### config.mk
export PLATFORM = ihp-sg13g2
export DESIGN_NAME = p1_action_sequencer
export DESIGN_NICKNAME = d
export VERILOG_FILES = /design/src/rtl/sprite_pkg.sv /design/src/rtl/anim_tick_gen.sv /design/src/rtl/p1_action_sequencer.sv
export SDC_FILE = /design/constraint.sdc
export NUM_CORES = 1
export LEC_CHECK = 0
export BUFFER_PORTS_ARGS = -buffer_cell sg13g2_buf_2
export CORE_MARGIN = 20
export CORE_UTILIZATION = 59
export CTS_CLUSTER_DIAMETER = 50
export DETAILED_ROUTE_END_ITERATION = 7
export PLACE_DENSITY_LB_ADDON = 0.1
export RECOVER_POWER = 25
export SETUP_SLACK_MARGIN = 0.5
export SKIP_LAST_GASP = 1
export SLEW_MARGIN = 20
export SYNTH_ARGS = -nofsm -noshare
export SYNTH_HDL_FRONTEND = slang
export SYNTH_HIERARCHICAL = 1
export SYNTH_SLANG_ARGS = --single-unit
### constraint.sdc
create_clock -name clk -period 2 [get_ports clk]
set_input_delay 0 -clock clk [delete_from_list [all_inputs] [get_ports clk]]
set_output_delay 0 -clock clk [all_outputs]
set_load 0.005 [all_outputs]
### src/rtl/sprite_pkg.sv
// Shared sprite constants for the player-1 action sequencer.
// Holds frame codes, FSM state enum, controller bit map and frame/phase helpers.
package sprite_pkg;

  localparam int unsigned FRAME_W = 4;
  localparam int unsigned INPUT_W = 7;
  localparam int unsigned PHASE_W = 2;

  localparam logic [FRAME_W-1:0] FRAME_STAND      = 4'd0;
  localparam logic [FRAME_W-1:0] FRAME_WALK1      = 4'd1;
  localparam logic [FRAME_W-1:0] FRAME_WALK2      = 4'd2;
  localparam logic [FRAME_W-1:0] FRAME_PUNCH_WIND = 4'd3;
  localparam logic [FRAME_W-1:0] FRAME_PUNCH_HIT  = 4'd4;
  localparam logic [FRAME_W-1:0] FRAME_KICK_WIND  = 4'd5;
  localparam logic [FRAME_W-1:0] FRAME_KICK_HIT   = 4'd6;
  localparam logic [FRAME_W-1:0] FRAME_BLOCK      = 4'd7;
  localparam logic [FRAME_W-1:0] FRAME_HIT        = 4'd8;

  localparam int unsigned IN_JUMP  = 0;
  localparam int unsigned IN_LEFT  = 1;
  localparam int unsigned IN_RIGHT = 2;
  localparam int unsigned IN_PUNCH = 3;
  localparam int unsigned IN_KICK  = 4;
  localparam int unsigned IN_BLOCK = 5;
  localparam int unsigned IN_RSVD  = 6;

  typedef enum logic [2:0] {
    ST_IDLE,
    ST_WALK,
    ST_BLOCK,
    ST_PUNCH,
    ST_KICK,
    ST_HIT
  } p1_state_e;

  function automatic logic is_busy(input p1_state_e st);
    logic b;
    b = (st == ST_PUNCH) || (st == ST_KICK) || (st == ST_HIT);
    return b;
  endfunction

  // Phase index of the final tick in each timed state.
  function automatic logic [PHASE_W-1:0] last_phase(input p1_state_e st,
                                                   input logic [PHASE_W-1:0] stun_last);
    logic [PHASE_W-1:0] p;
    p = '0;
    case (st)
      ST_PUNCH: p = PHASE_W'(1);
      ST_KICK:  p = PHASE_W'(2);
      ST_HIT:   p = stun_last;
      default:  p = '0;
    endcase
    return p;
  endfunction

  function automatic logic [FRAME_W-1:0] frame_for(input p1_state_e st,
                                                  input logic [PHASE_W-1:0] phase);
    logic [FRAME_W-1:0] f;
    f = FRAME_STAND;
    case (st)
      ST_WALK:  f = phase[0] ? FRAME_WALK2 : FRAME_WALK1;
      ST_BLOCK: f = FRAME_BLOCK;
      ST_PUNCH: f = (phase == '0) ? FRAME_PUNCH_WIND : FRAME_PUNCH_HIT;
      ST_KICK:  f = (phase == '0) ? FRAME_KICK_WIND : FRAME_KICK_HIT;
      ST_HIT:   f = FRAME_HIT;
      default:  f = FRAME_STAND;
    endcase
    return f;
  endfunction

endpackage

### src/rtl/anim_tick_gen.sv
// Animation tick divider: counts TICK_DIV clk cycles, tick is high while the count sits at TICK_DIV-1.
// tick_next_c flags that the following cycle will carry a tick.
module anim_tick_gen #(
  parameter int unsigned TICK_DIV = 15_000_000
) (
  input  logic clk,
  input  logic rst,
  input  logic clr,
  output logic tick,
  output logic tick_next_c
);

  localparam int unsigned CNT_W = $clog2(TICK_DIV);
  localparam logic [CNT_W-1:0] CNT_LAST = CNT_W'(TICK_DIV - 1);
  localparam logic [CNT_W-1:0] CNT_PRE  = CNT_W'(TICK_DIV - 2);

  logic [CNT_W-1:0] cnt_q;

  assign tick_next_c = !clr && (cnt_q == CNT_PRE);

  always_ff @(posedge clk) begin
    if (rst || clr) begin
      cnt_q <= '0;
    end else if (cnt_q == CNT_LAST) begin
      cnt_q <= '0;
    end else begin
      cnt_q <= cnt_q + CNT_W'(1);
    end
  end

  always_ff @(posedge clk) begin
    if (rst) begin
      tick <= 1'b0;
    end else begin
      tick <= tick_next_c;
    end
  end

endmodule

### src/rtl/p1_action_sequencer.sv
// Player-1 action FSM: controller inputs and hit strobe to sprite frame, walk steps and attack flag.
// Define P1_ATTACK_BUFFER_EN to queue one punch/kick edge arriving during an attack.
module p1_action_sequencer
  import sprite_pkg::*;
#(
  parameter int unsigned TICK_DIV   = 15_000_000,
  parameter int unsigned STUN_TICKS = 4
) (
  input  logic               clk,
  input  logic               rst,
  input  logic [INPUT_W-1:0] player1_inputs,
  input  logic               hit_in,
  output logic [FRAME_W-1:0] frame_sel,
  output logic               step_left,
  output logic               step_right,
  output logic               attack_active,
  output logic               busy
);

  if (TICK_DIV < 2) begin : g_bad_tick_div
    $error("TICK_DIV must be at least 2");
  end
  if (STUN_TICKS < 1 || STUN_TICKS > 4) begin : g_bad_stun_ticks
    $error("STUN_TICKS must be in 1..4");
  end

  localparam logic [PHASE_W-1:0] STUN_LAST = PHASE_W'(STUN_TICKS - 1);

  p1_state_e          state_q, state_nxt;
  logic [PHASE_W-1:0] phase_q, phase_nxt;
  logic               prev_punch_q, prev_kick_q;
  logic               tick, tick_next_c, clr;
  logic               punch_edge, kick_edge, left, right, block, walk;
  logic               final_tick, busy_hold;
  logic [FRAME_W-1:0] frame_nxt;
  logic               attack_nxt, busy_nxt, step_left_nxt, step_right_nxt;
  logic               unused_inputs;

`ifdef P1_ATTACK_BUFFER_EN
  logic buf_valid_q, buf_valid_nxt;
  logic buf_kick_q, buf_kick_nxt;
`endif

  assign unused_inputs = player1_inputs[IN_JUMP] ^ player1_inputs[IN_RSVD];

  anim_tick_gen #(
    .TICK_DIV (TICK_DIV)
  ) u_tick (
    .clk         (clk),
    .rst         (rst),
    .clr         (clr),
    .tick        (tick),
    .tick_next_c (tick_next_c)
  );

  // Input decode and end-of-attack detection.
  always_comb begin
    punch_edge = player1_inputs[IN_PUNCH] && !prev_punch_q;
    kick_edge  = player1_inputs[IN_KICK] && !prev_kick_q;
    left       = player1_inputs[IN_LEFT];
    right      = player1_inputs[IN_RIGHT];
    block      = player1_inputs[IN_BLOCK];
    walk       = left ^ right;
    final_tick = tick && (phase_q == last_phase(state_q, STUN_LAST));
    busy_hold  = is_busy(state_q) && !final_tick;
  end

  // Next state in priority order: hit, running attack, punch, kick, (buffer), block, walk, idle.
  always_comb begin
    state_nxt = ST_IDLE;
    phase_nxt = '0;
    clr       = 1'b0;
`ifdef P1_ATTACK_BUFFER_EN
    buf_valid_nxt = buf_valid_q;
    buf_kick_nxt  = buf_kick_q;
`endif
    if (hit_in) begin
      state_nxt = ST_HIT;
      clr       = 1'b1;
`ifdef P1_ATTACK_BUFFER_EN
      buf_valid_nxt = 1'b0;
`endif
    end else if (busy_hold) begin
      state_nxt = state_q;
      phase_nxt = tick ? phase_q + PHASE_W'(1) : phase_q;
`ifdef P1_ATTACK_BUFFER_EN
      if (state_q != ST_HIT && (punch_edge || kick_edge)) begin
        buf_valid_nxt = 1'b1;
        buf_kick_nxt  = !punch_edge;
      end
`endif
    end else begin
      if (punch_edge) state_nxt = ST_PUNCH;
      else if (kick_edge) state_nxt = ST_KICK;
`ifdef P1_ATTACK_BUFFER_EN
      else if (buf_valid_q) state_nxt = buf_kick_q ? ST_KICK : ST_PUNCH;
`endif
      else if (block) state_nxt = ST_BLOCK;
      else if (walk) state_nxt = ST_WALK;
      else state_nxt = ST_IDLE;
`ifdef P1_ATTACK_BUFFER_EN
      buf_valid_nxt = 1'b0;
`endif
      // A freshly started attack restarts its timing even from the same state.
      if (state_nxt != state_q || state_nxt == ST_PUNCH || state_nxt == ST_KICK) begin
        clr = 1'b1;
      end else if (state_nxt == ST_WALK) begin
        phase_nxt = tick ? {1'b0, ~phase_q[0]} : phase_q;
      end
    end
    frame_nxt  = frame_for(state_nxt, phase_nxt);
    attack_nxt = ((state_nxt == ST_PUNCH) && (phase_nxt == PHASE_W'(1))) ||
                 ((state_nxt == ST_KICK) && (phase_nxt != '0));
    busy_nxt   = is_busy(state_nxt);
  end

  // Steps line up with the cycle in which the walk tick is high.
  always_comb begin
    step_left_nxt  = (state_nxt == ST_WALK) && tick_next_c && left;
    step_right_nxt = (state_nxt == ST_WALK) && tick_next_c && right;
  end

  always_ff @(posedge clk) begin
    if (rst) begin
      state_q       <= ST_IDLE;
      phase_q       <= '0;
      prev_punch_q  <= 1'b0;
      prev_kick_q   <= 1'b0;
      frame_sel     <= FRAME_STAND;
      step_left     <= 1'b0;
      step_right    <= 1'b0;
      attack_active <= 1'b0;
      busy          <= 1'b0;
    end else begin
      state_q       <= state_nxt;
      phase_q       <= phase_nxt;
      prev_punch_q  <= player1_inputs[IN_PUNCH];
      prev_kick_q   <= player1_inputs[IN_KICK];
      frame_sel     <= frame_nxt;
      step_left     <= step_left_nxt;
      step_right    <= step_right_nxt;
      attack_active <= attack_nxt;
      busy          <= busy_nxt;
    end
  end

`ifdef P1_ATTACK_BUFFER_EN
  always_ff @(posedge clk) begin
    if (rst) begin
      buf_valid_q <= 1'b0;
      buf_kick_q  <= 1'b0;
    end else begin
      buf_valid_q <= buf_valid_nxt;
      buf_kick_q  <= buf_kick_nxt;
    end
  end
`endif

endmodule

# Yosys cells after proc, flatten, opt, wreduce, memory -nomap -nowiden
# Index checks and enable logic that the tools add are counted.
[word_totals]
inputBits = 10
regBits = 40
[op_classes]
bitwise_logic = 2
n_addsub = 2
eq_ne = 16
mux = 22
reduce_logical = 25
[ops]
columns = ["operator", "count"]
rows = [
  ["24-bit equality test, second input constant", 2],
  ["24-bit by 1-bit adder with 24-bit output, second input constant", 1],
  ["3-bit 2-to-1 mux", 7],
  ["4-bit one-hot mux with 5 select lines", 1],
  ["2-bit 2-to-1 mux", 9],
  ["3-bit equality test, second input constant", 5],
  ["3-bit by 2-bit equality test with 1-bit output, second input constant", 4],
  ["1-bit logical AND", 10],
  ["1-bit logical OR", 8],
  ["3-bit by 1-bit equality test with 1-bit output, second input constant", 2],
  ["2-bit one-hot mux with 3 select lines", 1],
  ["1-bit logical NOT", 4],
  ["1-bit 2-to-1 mux", 4],
  ["3-bit inequality test", 1],
  ["2-bit by 1-bit adder with 2-bit output, second input constant", 1],
  ["2-bit by 1-bit equality test with 1-bit output, second input constant", 1],
  ["2-bit equality test", 1],
  ["2-bit logical NOT", 1],
  ["2-bit nonzero test", 1],
  ["2-bit OR reduction", 1],
  ["1-bit NOT", 1],
  ["1-bit bitwise XOR", 1],
]

# Depth between registers and ports, before layout
# Gate-level depths: netlist of run 1.
[logic_depth]
depth_word = 18
ltp_mapped = 13
mapped_depth_nobuf = 10

# Hierarchy
# Netlist of run 1, hierarchy kept.
[modules_own_cells]
columns = ["mod", "instances", "cells_per_inst", "area_each_um2"]
rows = [
  ["anim_tick_gen", 1, 136, 2322.4],
  ["p1_action_sequencer", 1, 102, 1652.8],
]

# Least setup slack after synthesis of run 1
# No wires, ideal clock.
[synth_path]
path_kind = "register to register"
from = "reg u_tick.tick"
to = "reg u_tick.cnt_q[5]"
arrival_time_ps = 1417
setup_time_ps = 121
stages_incl_launch_ff = 13
n_path_buf = 4
path_slack_ps = 461
cell_sequence = "dfrbpq_1 buf_8 and4_1 a221oi_1 nand2_1 a21o_1 or2_1 buf_1 inv_1 o21ai_1 buf_2 buf_8 nor2_1"
[synth_between]
elab_chain_len = 7
[synth_lines]
columns = ["item", "line", "rtl"]
rows = [
  ["start, declared", "anim_tick_gen.sv:9", "output logic tick,"],
  ["start signal, assigned", "anim_tick_gen.sv:35", "tick <= tick_next_c;"],
  ["1-bit logical AND", "p1_action_sequencer.sv:64", "final_tick = tick && (phase_q == last_phase(state_q, STUN_LAST));"],
  ["1-bit logical NOT", "p1_action_sequencer.sv:65", "busy_hold = is_busy(state_q) && !final_tick;"],
  ["1-bit logical AND", "p1_action_sequencer.sv:65", ""],
  ["1-bit 2-to-1 mux", "p1_action_sequencer.sv:83", "end else if (busy_hold) begin"],
  ["1-bit 2-to-1 mux", "p1_action_sequencer.sv:77", "if (hit_in) begin"],
  ["via clr", "p1_action_sequencer.sv:32", "logic tick, tick_next_c, clr;"],
  ["1-bit logical OR", "anim_tick_gen.sv:22", "if (rst || clr) begin"],
  ["2-bit OR reduction (no line)", "--", ""],
  ["end signal, assigned", "anim_tick_gen.sv:27", "cnt_q <= cnt_q + CNT_W'(1);"],
  ["end, declared", "anim_tick_gen.sv:17", "logic [CNT_W-1:0] cnt_q;"],
]
# The timed path passes the listed nets, and every way through them passes these cells.
# A chain may end at the register's enable or synchronous reset.

# Worst setup path in the final report of run 1
[layout_path]
from = "reg phase_q[1]"
to = "reg frame_sel[1]"
[layout_between]
elab_chain_len = 9
[layout_lines]
columns = ["item", "line", "rtl"]
rows = [
  ["start, declared", "p1_action_sequencer.sv:30", "logic [PHASE_W-1:0] phase_q, phase_nxt;"],
  ["start signal, assigned", "p1_action_sequencer.sv:136", "phase_q <= phase_nxt;"],
  ["parallel branches: the longest is 8 deep, another holds 2-bit by 1-bit adder with 2-bit output", "--", ""],
  ["4-bit one-hot mux with 5 select lines *", "sprite_pkg.sv:60", "case (st)"],
  ["end signal, assigned", "p1_action_sequencer.sv:139", "frame_sel <= frame_nxt;"],
  ["end, declared", "p1_action_sequencer.sv:13", "output logic [FRAME_W-1:0] frame_sel,"],
]
# Mark *: on every way between the ends.

==> impl_results.md, run 1 <==
- Status: finished, final reports clean
- Metal4 WL: 68 um
- Switching part of the total: 14.9%
- HP Class: input port to register
- Yosys top cell by area: dfrbpq_1
- Metal2 Wirelength: 3110 um
- P_leak: 133 nW
- CTS tree: built
- Unrepaired setup endpoints after global routing: no
- ANT nets after route: 0
- Metal3 WL: 2670 um
- Clock root buffer: buf_4
- Nets: 332
- Clk pwr share: 21.3%
- Combinational power share: 6.7%
- WP buf/inv: 1
- Die area: 0.0149 mm2
- Top cell type's share of synthesized area: 49.3%
- P&R area growth vs syn: 17.4%
- Initial Util: 61.4%
- Worst setup SP type: register
- Yosys warning total: 4
- Total number of vias: 1,714
- Avg Cell Area, Syn: 16.7 um2
- Num rows: 21
- CP Capture Type: register
- Slowest CP cell: nor4_2
- Fillcell total: 300
- Most Crowded Layer GR: Metal2
- Crit Path Max Fanout: 5
- Number of synthesized register bits: 40
- Top post-synthesis cells by area: dfrbpq_1, nor2_1, xnor2_1
- CTS buffer count: 9
- Util after Layout: 72.0%
- Cell Area, Synth: 0.00398 mm2
- Internal: 0.00131 W
- Sequential power share: 72.0%
- Pwr/cell area: 330 mW/mm2
- N_taps: 0
- Switching power: 0.000230 W
- Most frequent cell after synthesis: dfrbpq_1
- Die Width: 122 um
- Metal4 Resource Use GR: 0%
- Dpl hpwl: 4310 um
- GRT overflow: 0
- Clock sinks: 40
- Max Clock Skew: 0.00524 ns
- Sequential element share of the synthesized area: 49.3%
- Max stage delay on crit path: 0.25 ns
- Drt total wl: 5850 um
- Peak supply drop: 2.99 mV
- Initial antenna violation count: 0
- Clock Latency Late Sink: 0.22 ns
- CP arrival: 1.52 ns
- Wire per inst: 18.3 um
- Yosys cell types: 32
- Number of global-route vias before repair: 1,702
- Top post-synthesis cells by count: dfrbpq_1, nor2_1, xnor2_1
- # port buffers: 15
- TNS Setup: 0 ns
- Layout cell share with drive strength beyond 1: 9.06%
- WS Path Type: register to register
- Post-route DRC: 0
- Initial DRC Count: 66
- Post-synth top flop: dfrbpq_1
- Worst-path clk slew: 0.04 ns
- Placer Congestion: 0.480
- Fin crit share: 71.1%
- Top delay family on crit path: compound AO/OA/AOI/OAI gates
- Die Ht: 122 um
- # diodes: 0
- Cell count after synthesis: 238
- Core area: 0.00648 mm2
- First-pass GRT wire length: 9570 um
- I/O pins: 18
- Final setup viols: 0
- GRT Total Usage: 5.80%
- Pin count of the biggest net entering global routing: 9
- GR Util Metal2: 14.2%
- Fin crit period: 1.42 ns
- Peak Freq: 703 MHz
- GRT Metal3 Usage: 9.53%
- Clock buffer depth: 2
- Count of pins over their slew limit: 0
- Worst-path cell chain: and4_1 > a221oi_1 > buf_1 > a22oi_1 > nor4_2 > mux2_2 > a21oi_2
- DRT Pass-1 Iters: 4
- # Max-Cap Violations: 0
- Hold Fails Final Rpt: 0
- H-tree levels: 3
- Worst slew margin: 85.6%
- Max-fanout violation count: 0
- Worst slew pin tran: 0.360 ns
- WP data required: 2.10 ns
- Vias per inst: 5.36
-- sequential cells by signal, indices dropped and copies added, names as in the netlist --
signal and count:
prev_kick_q 1, phase_q 2, frame_sel 4, prev_punch_q 1, u_tick/cnt_q 24, step_left 1, busy 1, u_tick/tick 1
attack_active 1, step_right 1, state_q 3
-- final timing paths --
check | slack [ns] | cells past startpoint | endpoint | startpoint
max | 0.58 | 7 | frame_sel[1] | phase_q[1]
min | 0.23 | 5 | busy | player1_inputs[5]
max reg2reg | 0.58 | 7 | frame_sel[1] | phase_q[1]
min reg2reg | 0.33 | 2 | u_tick/cnt_q[23] | u_tick/cnt_q[23]
-- layout by cell type, fill, tap and decap left out, drive strengths merged, types with 10 or more instances in the layout --
cell type | netlist | routed
nor2b | 14 | 14
tiehi | 2 | 40
nor2 | 35 | 35
nand3 | 10 | 10
a21oi | 17 | 17
nor3 | 12 | 12
buf | 10 | 48
xnor2 | 17 | 17
dfrbpq | 40 | 40
inv | 11 | 11
nand2 | 10 | 10
-- through the flow --
step | cells | hold slack (ns) | area (um2) | power [W] | worst slack [ns]
after floorplan | 276 | 0.0587 | 4250 | 0.00118 | 0.503
after global placement | 289 | 0.161 | 4320 | 0.00120 | 0.446
after detailed placement | 289 | 0.166 | 4320 | 0.00121 | 0.426
after CTS | 306 | 0.218 | 4570 | 0.00155 | 0.505
after global routing | 320 | 0.269 | 4670 | 0.00160 | 0.473
final | 320 | 0.233 | 4670 | 0.00154 | 0.578
-- metal layers --
| layer | part of all wire [%] | vias to the layer above |
|---|---|---|
| Metal4 | 1.2 | 0 |
| Metal1 | - | 975 |
| Metal5 | 0 | - |
| Metal2 | 53 | 721 |
| Metal3 | 46 | 18 |
-- area by class of cell --
cell class | instances | area (um2) | area share [%]
flip-flops and latches | 40 | 1970 | 42.1
multi-input cells | 175 | 1820 | 39.0
repair buffers | 45 | 401 | 8.59
tie cells | 40 | 290 | 6.22
clock buffers | 9 | 131 | 2.80
inverters | 11 | 59.9 | 1.28
-- worst reg2reg max path, delay by kind of cell, from the launching register on --
family | cells | stage delay [ns]
compound gates | 3 | 0.37
simple gates | 2 | 0.35
mux | 1 | 0.23
flops | 1 | 0.21
buf+inv | 1 | 0.13
-- power groups by stage --
| stage | clock network (W) | logic, W | registers (W) |
|---|---|---|---|
| 4_1_cts | 0.000343 | 0.0000948 | 0.00111 |
| 6_report | 0.000328 | 0.000104 | 0.00111 |
| 3_5_place_dp | 0 | 0.0000850 | 0.00112 |
| 5_1_grt | 0.000371 | 0.000115 | 0.00111 |
| 3_3_place_gp | 0 | 0.0000838 | 0.00112 |
| 2_1_floorplan | 0 | 0.0000633 | 0.00112 |
-- logic make-up (layout without fill, tap and decap cells) --
family                    count (synthesis)  count (layout)  share of synthesized area (%)
xor gates and xnor gates                 25              25                           9.13
muxes                                     1               1                          0.502
and+or+nand+nor                         121             121                           28.3
DFF                                      40              40                           49.3
AOI/OAI and AO/OA                        28              28                           7.53
buffers and inverters                    21              65                           4.84
other                                     2              40                          0.365
-- what timing repair did --
action                                  in CTS  in global routing
gates resized for setup                      3                  7
setup buffers                                2                 14
pin swaps                                    2                  3
endpoints found under the setup margin      16                 23
endpoints found under the hold margin        7                  0
hold buffers                                 6                  0
(Power assumes the default switching activity.)
==> run 2, diff against run 1 <==
- ABC_AREA: unset -> 1
- CORE_UTILIZATION: 59 -> 53
- clock period: 2 -> 1.3 ns (I/O delays scaled with it)
==> impl_results.md, run 2 <==
- Max Clock Skew: 0.00452 ns
- Post-route DRC: 0
- TNS Setup: -5.09 ns
- Initial antenna violation count: 0
- Max reg flops: 24
- Top delay family on crit path: simple AND/OR/NAND/NOR gates
- CP arrival: 1.64 ns
- GRT overflow: 0
- Setup ws final: -0.229 ns
- P_leak: 112 nW
- I/O pins: 18
- Biggest register: u_tick/cnt_q
- DRT Pass-1 Iters: 4
- DP Worst Slack: -0.171 ns
- Post-DP Area: 0.00470 mm2
- Top post-synthesis cells by count: nor2_1, inv_1, dfrbpq_1
- Cell count after synthesis: 270
- Status: complete, but fails checks
- Switching power: 0.000450 W
- Metal3 WL: 2850 um
- Core area: 0.00674 mm2
- CP most frequent cell: nor3_2
- CP Capture Type: register
- GRT Total Usage: 6.92%
- Clock sinks: 40
- Top cell type's share of synthesized area: 50.5%
- Yosys top cell by area: dfrbpq_1
- Top Registers: u_tick/cnt_q x24, frame_sel x4, state_q x3
- Slowest CP cell: dfrbpq_2
- H-tree levels: 3
- Combinational power share: 10.8%
- Nets: 444
- Dpl hpwl: 5150 um
- WS Path Type: register to register
- Final Instance Area: 0.00557 mm2
- Fin crit period: 1.53 ns
- Clock root buffer: buf_4
- Hold Fails Final Rpt: 0
- Crit Path Max Fanout: 3
- Initial DRC Count: 161
- Sequential element share of the synthesized area: 50.5%
- Sequential power share: 65.9%
- Placer Congestion: 0.460
- Layout cell share with drive strength beyond 1: 30.3%
- N_taps: 0
- Yosys cell types: 27
- Worst-path clk slew: 0.04 ns
- Finished Layout Cells: 439
- Failing checks: negative setup slack
- Pin count of the biggest net entering global routing: 9
- Vias per inst: 5.17
- Die Ht: 126 um
- WP buf/inv: 1
- Metal4 WL: 632 um
- Most common cell after layout, fill and taps aside: buf_1
- Count of pins over their slew limit: 0
- Die Width: 126 um
- Switching part of the total: 17.4%
- ANT nets after route: 0
- Peak supply drop: 3.81 mV
- Clk pwr share: 23.3%
- Max-fanout violation count: 0
- Metal2 Wirelength: 4760 um
- Total number of vias: 2,271
- Worst slew pin tran: 0.193 ns
- Post-synth top flop: dfrbpq_1
- Max stage delay on crit path: 0.19 ns
- Most frequent cell after synthesis: nor2_1
- # diodes: 0
- Fin crit share: 118%
- Top post-synthesis cells by area: dfrbpq_1, nor2_1, nor3_1
- Unrepaired setup endpoints after global routing: yes
- CTS buffer count: 9
- Peak Freq: 654 MHz
- CTS tree: built
- Number of synthesized register bits: 40
- Worst setup SP type: register
- Yosys warning total: 4
- Worst slew margin: 92.3%
- Avg Cell Area, Syn: 14.4 um2
- WP data required: 1.41 ns
- P&R area growth vs syn: 43.5%
- Setup crit start: u_tick/cnt_q[3]
- Hold wc startpoint: rst
- Wire per inst: 18.8 um
- Clock Latency Late Sink: 0.23 ns
- Cell Area, Synth: 0.00388 mm2
- # Max-Cap Violations: 0
- Num rows: 21
- HP Class: input port to register
- Internal: 0.00214 W
- Initial Util: 57.5%
- First-pass GRT wire length: 12,400 um
- FF-to-FF Start: u_tick/cnt_q[3]
- Drt total wl: 8240 um
- Pwr/cell area: 465 mW/mm2
- Commonest cells after routing, fill and taps aside: buf_1, tiehi, nor2_1, inv_1, dfrbpq_1
- # port buffers: 15
- Worst-path cell chain: nand2_2 > nor2_2 > buf_1 > nand4_1 > nor3_2 > nand4_1 > nor3_2 > nand3_1 > nor3_2 > nor2_1 > nor2_1
- Number of global-route vias before repair: 2,207
- Clock buffer depth: 2
- Die area: 0.0158 mm2
- Final setup viols: 37
- Placed Cells: 370
-- run 2: final cells by class --
cell class | count | area, um2
tie | 40 | 290
timing repair buffer | 118 | 1030
inverter | 46 | 279
clock buffer | 16 | 181
multi-input combinational | 179 | 1810
fill | 251 | 1170
sequential | 40 | 1980
-- run 2: what timing repair did --
action,4_1_cts,5_1_grt
pin swaps,17,26
endpoints found under the hold margin,5,0
hold buffers,5,0
gates resized for setup,19,40
setup endpoints to repair,38,38
setup buffers,33,15
-- run 2: worst paths after layout --
| kind | end | slack [ns] | cells past startpoint |
|---|---|---|---|
| setup reg to reg | u_tick/cnt_q[22] | -0.23 | 11 |
| setup / recovery | u_tick/cnt_q[22] | -0.23 | 11 |
| hold / removal | attack_active | 0.03 | 3 |
| hold reg to reg | u_tick/cnt_q[22] | 0.32 | 2 |
-- run 2: through the flow --
stage	power, W	utilization (%)	hold slack (ns)
3_5_place_dp	0.00192	69.7	0.168
3_3_place_gp	0.00191	69.7	0.165
5_1_grt	0.00268	82.6	0.0256
4_1_cts	0.00255	78.8	0.0114
6_report	0.00259	82.6	0.0287
2_1_floorplan	0.00185	-	0.0587
-- run 2: layer usage --
metal / GRT usage [%] / up-vias / share of wire (%)
Metal2: 19.7 / 965 / 58
Metal3: 8.95 / 127 / 35
Metal4: 0.478 / 0 / 7.7
Metal5: 0 / - / 0
Metal1: - / 1179 / -
-- run 2: power by group through the flow --
stage | sequential, W | clock, W | combinational (W)
finish | 0.00171 | 0.000603 | 0.000281
global route | 0.00171 | 0.000668 | 0.000306
CTS | 0.00171 | 0.000618 | 0.000226
detailed placement | 0.00173 | 0 | 0.000190
global placement | 0.00173 | 0 | 0.000187
floorplan | 0.00173 | 0 | 0.000120
-- run 2: cell families (layout without fill, tap and decap cells) --
kind of cell | Yosys count | count (layout) | synth area share [%]
XOR/XNOR | 2 | 2 | 0.748
other | 2 | 40 | 0.374
flip-flops | 40 | 40 | 50.5
AND/OR/NAND/NOR | 165 | 165 | 38.0
buffers and inverters | 49 | 180 | 7.43
AO/OA/AOI/OAI | 12 | 12 | 2.99
-- run 2: tightest hold or removal path, stage by stage --
cell	delay, ns
buf_2	0.08
inv_1	0.06
and3_1	0.08
